File: src/rtl/clock_pkg.sv
// Shared types and constants for the digital-clock timekeeping controller.
package clock_pkg;

    // Controller mode; encoding 2'd3 is unused and recovers to ST_RUN.
    typedef enum logic [1:0] {
        ST_RUN   = 2'd0,
        ST_SET_H = 2'd1,
        ST_SET_M = 2'd2
    } mode_t;

    localparam logic [7:0] HOUR_MAX_BCD = 8'h23;
    localparam logic [7:0] MIN_MAX_BCD  = 8'h59;

    // Next BCD value of a two-digit counter that wraps from max back to 00.
    function automatic logic [7:0] bcd_next(input logic [7:0] value, input logic [7:0] max);
        logic [7:0] result;
        if (value == max) begin
            result = 8'h00;
        end else if (value[3:0] == 4'd9) begin
            result = {value[7:4] + 4'd1, 4'd0};
        end else begin
            result = {value[7:4], value[3:0] + 4'd1};
        end
        return result;
    endfunction

endpackage

File: src/rtl/bcd_mod_counter.sv
// Two-digit BCD counter that wraps at MAX; carry flags the wrapping increment.
module bcd_mod_counter
    import clock_pkg::*;
#(
    parameter logic [7:0] MAX = MIN_MAX_BCD
) (
    input  logic       clk,
    input  logic       rst,
    input  logic       inc,
    input  logic       clr,
    output logic [3:0] tens,
    output logic [3:0] units,
    output logic       carry
);

    logic [7:0] r_value;

    // Count register: clear has priority over increment.
    always_ff @(posedge clk or posedge rst) begin
        if (rst) begin
            r_value <= 8'h00;
        end else if (clr) begin
            r_value <= 8'h00;
        end else if (inc) begin
            r_value <= bcd_next(r_value, MAX);
        end else begin
            r_value <= r_value;
        end
    end

    assign tens  = r_value[7:4];
    assign units = r_value[3:0];
    assign carry = inc & (r_value == MAX);

endmodule

File: src/rtl/clock_time_ctrl.sv
// Timekeeping and time-setting controller (HH:MM:SS in BCD, 24 h).
// Optional feature macro: HOURLY_CHIME_EN (one-cycle chime on each RUN-mode
// minute 59->00 rollover); without it chime is held at 0.
module clock_time_ctrl
    import clock_pkg::*;
#(
    parameter logic [7:0] HOUR_MAX = HOUR_MAX_BCD,
    parameter logic [7:0] MIN_MAX  = MIN_MAX_BCD
) (
    input  logic       clk,
    input  logic       rst,
    input  logic       sec_tick,
    input  logic       blink_tick,
    input  logic       btn_mode,
    input  logic       btn_inc,
    input  logic       btn_fmt,
    output logic [3:0] bcd_ht,
    output logic [3:0] bcd_hu,
    output logic [3:0] bcd_mt,
    output logic [3:0] bcd_mu,
    output logic [3:0] bcd_st,
    output logic [3:0] bcd_su,
    output logic       day_night,
    output logic [1:0] mode,
    output logic       blank_h,
    output logic       blank_m,
    output logic       chime
);

`ifdef HOURLY_CHIME_EN
    localparam logic CHIME_EN = 1'b1;
`else
    localparam logic CHIME_EN = 1'b0;
`endif

    mode_t r_mode;
    mode_t w_mode_next;
    logic  r_phase;
    logic  w_phase_next;
    logic  r_day_night;
    logic  r_blank_h;
    logic  r_blank_m;
    logic  r_chime;

    logic  w_run;
    logic  w_set_h;
    logic  w_set_m;
    logic  w_sec_inc;
    logic  w_sec_clr;
    logic  w_min_inc;
    logic  w_hour_inc;
    logic  w_sec_carry;
    logic  w_min_carry;
    logic  w_hour_carry;
    logic  w_chime_evt;

    assign w_run   = (r_mode == ST_RUN);
    assign w_set_h = (r_mode == ST_SET_H);
    assign w_set_m = (r_mode == ST_SET_M);

    // Time only advances in RUN; a mode press in a set state swallows btn_inc.
    assign w_sec_inc  = w_run & sec_tick;
    assign w_sec_clr  = w_set_m & btn_mode;
    assign w_min_inc  = (w_run & w_sec_carry) | (w_set_m & btn_inc & ~btn_mode);
    assign w_hour_inc = (w_run & w_min_carry) | (w_set_h & btn_inc & ~btn_mode);

    // Hour rollover always coincides with a minute rollover; both listed for clarity.
    assign w_chime_evt = w_run & (w_min_carry | w_hour_carry);

    bcd_mod_counter #(.MAX(MIN_MAX)) u_sec (
        .clk   (clk),
        .rst   (rst),
        .inc   (w_sec_inc),
        .clr   (w_sec_clr),
        .tens  (bcd_st),
        .units (bcd_su),
        .carry (w_sec_carry)
    );

    bcd_mod_counter #(.MAX(MIN_MAX)) u_min (
        .clk   (clk),
        .rst   (rst),
        .inc   (w_min_inc),
        .clr   (1'b0),
        .tens  (bcd_mt),
        .units (bcd_mu),
        .carry (w_min_carry)
    );

    bcd_mod_counter #(.MAX(HOUR_MAX)) u_hour (
        .clk   (clk),
        .rst   (rst),
        .inc   (w_hour_inc),
        .clr   (1'b0),
        .tens  (bcd_ht),
        .units (bcd_hu),
        .carry (w_hour_carry)
    );

    // Mode sequencing RUN -> SET_H -> SET_M -> RUN; unused encoding returns to RUN.
    always_comb begin
        w_mode_next = r_mode;
        case (r_mode)
            ST_RUN:   if (btn_mode) w_mode_next = ST_SET_H; else w_mode_next = ST_RUN;
            ST_SET_H: if (btn_mode) w_mode_next = ST_SET_M; else w_mode_next = ST_SET_H;
            ST_SET_M: if (btn_mode) w_mode_next = ST_RUN;   else w_mode_next = ST_SET_M;
            default:  w_mode_next = ST_RUN;
        endcase
    end

    // Blink phase: cleared on any mode change, in RUN and after an edit.
    always_comb begin
        w_phase_next = r_phase;
        if ((w_mode_next != r_mode) || (w_mode_next == ST_RUN)) begin
            w_phase_next = 1'b0;
        end else if (btn_inc) begin
            w_phase_next = 1'b0;
        end else if (blink_tick) begin
            w_phase_next = ~r_phase;
        end else begin
            w_phase_next = r_phase;
        end
    end

    // Control state and registered display-control outputs.
    always_ff @(posedge clk or posedge rst) begin
        if (rst) begin
            r_mode      <= ST_RUN;
            r_phase     <= 1'b0;
            r_day_night <= 1'b0;
            r_blank_h   <= 1'b0;
            r_blank_m   <= 1'b0;
            r_chime     <= 1'b0;
        end else begin
            r_mode      <= w_mode_next;
            r_phase     <= w_phase_next;
            r_day_night <= r_day_night ^ btn_fmt;
            r_blank_h   <= (w_mode_next == ST_SET_H) & w_phase_next;
            r_blank_m   <= (w_mode_next == ST_SET_M) & w_phase_next;
            r_chime     <= CHIME_EN & w_chime_evt;
        end
    end

    assign mode      = r_mode;
    assign day_night = r_day_night;
    assign blank_h   = r_blank_h;
    assign blank_m   = r_blank_m;
    assign chime     = r_chime;

endmodule

File: config.mk
export PLATFORM = ihp-sg13g2
export DESIGN_NAME = clock_time_ctrl
export DESIGN_NICKNAME = d
export VERILOG_FILES = /design/src/rtl/clock_pkg.sv /design/src/rtl/bcd_mod_counter.sv /design/src/rtl/clock_time_ctrl.sv
export SDC_FILE = /design/constraint.sdc
export NUM_CORES = 1
export LEC_CHECK = 0
export ABC_CLOCK_PERIOD_IN_PS = 3400
export BUFFER_PORTS_ARGS = -buffer_cell sg13g2_buf_2
export CORE_MARGIN = 25
export CORE_UTILIZATION = 30
export CTS_BUF_LIST = sg13g2_buf_2 sg13g2_buf_4 sg13g2_buf_8
export CTS_CLUSTER_SIZE = 4
export DETAILED_ROUTE_END_ITERATION = 6
export MAX_ROUTING_LAYER = Metal4
export PLACE_DENSITY_LB_ADDON = 0.05
export SYNTH_ARGS = -nofsm -noshare
export SYNTH_HDL_FRONTEND = slang
export SYNTH_SLANG_ARGS = --single-unit
File: constraint.sdc
create_clock -name clk -period 3.4 [get_ports clk]
set_input_delay 0.17 -clock clk [delete_from_list [all_inputs] [get_ports clk]]
set_output_delay 0.17 -clock clk [all_outputs]
set_load 0.005 [all_outputs]
* Word level (Yosys, flattened, before mapping)
Cells that the tools add are included.
** Storage, ports and cells
- Register bits after elaboration :: 30
- Latch bits :: 0
- RAM bits :: 0
- Memory bits (read-only) :: 0
- Input port bits :: 7
- Output and inout port bits :: 30
- Word-level logic and storage cells :: 70
- Memories :: 0
** Operators by class
- Add/sub/neg operators :: 6
- $mul :: 0
- Divide/modulo/power cells :: 0
- $lt $le $gt $ge :: 0
- Equal/unequal tests :: 11
- Shifts and indexed selects :: 0
- Muxes and demuxes :: 15
- Bitwise gates (word level) :: 17
- Reductions and logical operators :: 10
** Operator list (count)
- $mux 8 :: 8
- $add 4x1->4 const B :: 6
- $eq 8x7->1 const B :: 2
- $and 1x1->1 :: 12
- $eq 4x4->1 const B :: 3
- $eq 8x6->1 const B :: 1
- $pmux 2 s3 :: 1
- $reduce_and 2->1 :: 3
- $reduce_bool 2->1 :: 3
- $eq 2x1->1 const B :: 2
- $eq 2x2->1 const B :: 2
- $logic_not 2->1 :: 2
- $mux 1 :: 4
- $mux 2 :: 2
- $reduce_bool 3->1 :: 1
- $ne 2x2->1 :: 1
- $not 1->1 :: 2
- $or 1x1->1 :: 2
- $logic_or 1x1->1 :: 1
- $xor 1x1->1 :: 1

* Depth between registers and ports, before layout
- Depth in word-level cells :: 9
- Gate-level depth with buffers :: 6
- Gate-level depth less buffers :: 5

* Hierarchy
Synthesis repeated with hierarchy kept, for this count alone.
** Second synthesis, totals
- Cell total of the unflattened synthesis :: 191
- Area total of the unflattened synthesis :: 3166.1 um2
** By module, submodules not included
- bcd_mod_counter at u_min ... :: times used 2, cells an instance 53, area each 852.8 um2, sequential area each 391.9 um2
- bcd_mod_counter at u_hour :: times used 1, cells an instance 51, area each 820.1 um2, sequential area each 391.9 um2
- clock_time_ctrl :: times used 1, cells an instance 34, area each 640.5 um2, sequential area each 293.9 um2

* Worst setup path before layout
No wires, ideal clock.
- Path type :: flip-flop to flip-flop
- From :: register r_mode[0] (netlist: mode[0])
- To :: register u_hour.r_value[3]
- Setup time :: 119 ps
- Arrival :: 1164 ps
- Data required time :: 3281 ps
- Path slack :: 2117 ps
- Cell stages (with the launch flop) :: 6
- Buffers on the path :: 0
- Period minus slack after synthesis :: 1283 ps
- Cells stage by stage :: dfrbpq_1 > nor2_2 > nand4_1 > nor4_2 > mux2_2 > or2_1
** On the way
- Longest elaborated chain between the ends :: 8
- Elaborated cells between the ends (all ways) :: 14
- Those cells by class :: eq/ne (2); bitwise (11); reduce/logical (1)
** RTL lines
- from (decl) :: RTL line clock_time_ctrl.sv:36 : mode_t r_mode;
- from (signal assigned) :: RTL line clock_time_ctrl.sv:135 : r_mode <= w_mode_next;
- $logic_not 2->1 :: RTL line clock_time_ctrl.sv:57 : assign w_run = (r_mode == ST_RUN);
- $and 1x1->1 :: RTL line clock_time_ctrl.sv:62 : assign w_sec_inc = w_run & sec_tick;
- $and 1x1->1 :: RTL line bcd_mod_counter.sv:33 : assign carry = inc & (r_value == MAX);
- $and 1x1->1 :: RTL line clock_time_ctrl.sv:64 : assign w_min_inc = (w_run & w_sec_carry) | (w_set_m & btn_inc & ~btn_mode);
- $or 1x1->1 :: RTL line clock_time_ctrl.sv:64
- $and 1x1->1 :: RTL line bcd_mod_counter.sv:33
- $and 1x1->1 :: RTL line clock_time_ctrl.sv:65 : assign w_hour_inc = (w_run & w_min_carry) | (w_set_h & btn_inc & ~btn_mode);
- $or 1x1->1 * :: RTL line clock_time_ctrl.sv:65
- to (signal assigned) :: RTL line bcd_mod_counter.sv:25 : r_value <= bcd_next(r_value, MAX);
- to (signal assigned) :: RTL line bcd_mod_counter.sv:27 : r_value <= r_value;
- to (decl) :: RTL line bcd_mod_counter.sv:16 : logic [7:0] r_value;
Every way passes the cells marked *; elsewhere a longest branch is shown, timed or not.
A chain may end at the register's enable or synchronous reset.

* Worst setup path after layout
- From :: register r_mode[0] (netlist: mode[0])
- To :: register u_min.r_value[7]
** On the way
- Longest elaborated chain between the ends :: 6
- Elaborated cells between the ends (all ways) :: 9
- Those cells by class :: eq/ne (1); bitwise (6); reduce/logical (2)
** RTL lines (RTL line)
- $logic_not 2->1 :: clock_time_ctrl.sv:57
- $and 1x1->1 :: clock_time_ctrl.sv:62
- $and 1x1->1 :: bcd_mod_counter.sv:33
- $and 1x1->1 :: clock_time_ctrl.sv:64
- $or 1x1->1 * :: clock_time_ctrl.sv:64
- $reduce_and 2->1 (no line) *
- to (signal assigned) :: bcd_mod_counter.sv:25
- to (signal assigned) :: bcd_mod_counter.sv:27
- to (decl) :: bcd_mod_counter.sv:16
Marks and branches as above.

==> results.cfg <==
[yosys]
yosysTopAreaCellShare = 0.500
yosys_warnings = 1
ys_types = 31
syn-cell-area_sq_mm = 0.00294
syn_nets = 186
avgSynthCellArea_sq_um = 16.4
ys_ff_latch = 30
ys_seq_area_frac = 0.500
synthTopCellsByArea = dfrbpq_1, o21ai_1, nand4_1
ys.flop_type = dfrbpq_1
netlist_instances = 179
synth_largest_area_cell = dfrbpq_1

[clock_tree]
cts-root-buf = buf_4
clk_pin_slew_ns = 0.04
cts_tree = built
cts_setup_buffers = 0
cts_sinks = 30
clk_path_buf_depth = 2
insertion_delay_ns = 0.22
cts_buffers = 9
post_cts_resized = 0
htree_levels = 3
ctsHoldBuffers = 0

[job]
drv_cap = 0

[power]
switching_share = 0.285
seq_power_share = 0.573
powerDensity_mw_per_mm2 = 373
power.share.clock = 0.145
ir_worst_vdd_uv = 2000
p_leak_nw = 384
p_int_w = 0.000910
power_frac_comb = 0.282
p_switching_w = 0.000362

[routing]
ant_nets = 0
vias = 1374
drc = 0
viasPerCell = 6.05
drt_pass1_iterations = 4
drt-wirelength-per-cell_microns = 26.1
wl_mm = 5.93
drtIter0Drc = 64

[die]
start_util = 0.316
dieArea_sq_mm = 0.0222
pin_count = 37
num_rows = 25
die_h_microns = 149
core-area_sq_mm = 0.00930
tap_cells = 0
die_w_microns = 149

[cells_and_area]
nNetsFinal = 234
final_layout_size_suffix_gt1_frac = 0.225
fin_util = 0.367
n_antenna_cell = 0
syn_to_final_growth_pct = 16.1
layoutNonFillerInstCount = 227
n_fill_cell = 594

[setup_path]
cp_num_buf_inv = 0
path_cells = nor2_2 > nand4_1 > o21ai_1 > nand4_1 > xnor2_1
critPathMaxFanout = 8
startpoint = mode[0]
arrival_ns = 1.69
r2r_start = mode[0]
cp.required_ns = 3.50
end_kind = flip-flop
critPathMostFrequentCell = nand4_1
worstSetupStartpointType = flip-flop
cpPeakStageDelay_ns = 0.45
path_class = reg2reg
crit_family = simple AND/OR/NAND/NOR gates
critPathSlowestCell = o21ai_1

[placement]
gp_congestion = 0.626
place_inst = 216
portBuffers = 35
dp_hpwl_mm = 4.61

[grt]
grt_pass1_vias = 1470
grt_pass1_wl_mm = 9.70
track_usage = 0.0556
antenna_found_initial = 0
grt_max_degree = 9
grt.overflow.total = 0

[sta]
clock-skew-final_ns = 0.00749
finalCriticalPeriod_ns = 1.59
finalHoldViolations = 0
slew_viol_final = 0
holdWs_ns = 0.0949
worst-slew-pin-transition_ns = 0.417
finalCritPeriodShare = 0.468
drv_fanout = 0
setup_violations = 0
max_freq_mhz = 629
slew_headroom = 0.834
final.setup.tns_ns = 0
rsz0062_at_grt = no

[worst_hold_path]
holdCritPathClass = in2reg
worstHoldStart = btn_fmt

[run_status]
outcome = finished clean
-- sequential cells by signal, summed over array words and instances, names as in the netlist --
signal and flops:
u_hour.r_value 8, r_phase 1, u_sec.r_value 8, blank_h 1
mode 2, blank_m 1, u_min.r_value 8, day_night 1
-- power by group through the flow --
stage,Combinational [W],Sequential [W],Clock (W)
after global routing,0.000413,0.000750,0.000212
after global placement,0.000367,0.000731,0
after detailed placement,0.000366,0.000738,0
final,0.000359,0.000729,0.000185
after floorplan,0.000219,0.000720,0
after CTS,0.000369,0.000733,0.000194
-- per-stage QoR --
stage                     area [sq um]  setup slack (ns)  total power, W
final                             3410              1.81         0.00127
after global routing              3410              1.61         0.00138
after CTS                         3410              1.79         0.00130
after detailed placement          3270              1.81         0.00110
after global placement            3270              1.86         0.00110
after floorplan                   2940              2.12        0.000939
-- area by class of cell --
class	instances	area, sq um	area share
sequential	30	1470	0.431
multi-input combinational	133	1370	0.402
timing repair buffer	40	354	0.104
clock buffer	9	131	0.0383
inverter	12	65.3	0.0192
clock inverter	2	10.9	0.00319
tie	1	7.26	0.00213
-- layout by cell type, fill, tap and decap left out, types with 4 or more instances in the layout --
master / count
nand2_1: 11
buf_4: 9
buf_1: 5
a21oi_1: 10
nand3_1: 5
nor2b_1: 10
xnor2_1: 9
mux2_1: 4
nand2b_1: 6
buf_2: 35
o21ai_1: 19
nor2_1: 16
dfrbpq_1: 30
inv_1: 14
nand4_1: 12
-- synthesized netlist by cell type (2+ instances only) --
cell type,instances
xnor2_1,9
a21oi_1,10
buf_1,2
o21ai_1,19
nor2b_1,10
or3_1,2
inv_1,12
mux2_1,4
and4_1,3
and2_1,3
nor2_2,3
or2_1,2
nor2_1,16
nor3_1,2
a21o_1,3
nor4_1,2
nand3b_1,3
nand2_1,11
dfrbpq_1,30
a221oi_1,2
nand4_1,12
nand3_1,5
nand2b_1,6
-- metal layers --
layer   routed length, microns  global-route usage
Metal4                      28                   0
Metal5                       0                   -
Metal2                    3070              0.0967
Metal3                    2830              0.0667
-- worst paths after layout --
kind                                    endpoint  slack (ns)  cells after the start
worst min-delay path                   day_night        0.09                      2
worst max register to register  u_min.r_value[7]        1.81                      5
worst min register to register         day_night        0.28                      1
min in group asynchronous       u_min.r_value[3]        0.30                      2
worst max-delay path            u_min.r_value[7]        1.81                      5
max in group asynchronous       u_min.r_value[4]        2.67                      4
-- worst register-to-register path, stage by stage (launching register included) --
cell and delay [ns]:
dfrbpq_1 0.24, nor2_2 0.13, nand4_1 0.33, o21ai_1 0.45, nand4_1 0.21, xnor2_1 0.12
-- cell families after synthesis --
family                 Yosys count  synth area share
AND/OR/NAND/NOR                 84             0.274
flip-flops                      30             0.500
AO/OA/AOI/OAI                   34             0.112
multiplexers                     5            0.0315
XOR/XNOR                        10            0.0494
buffers and inverters           15            0.0303
other                            1           0.00247
(Power assumes the default switching activity.)
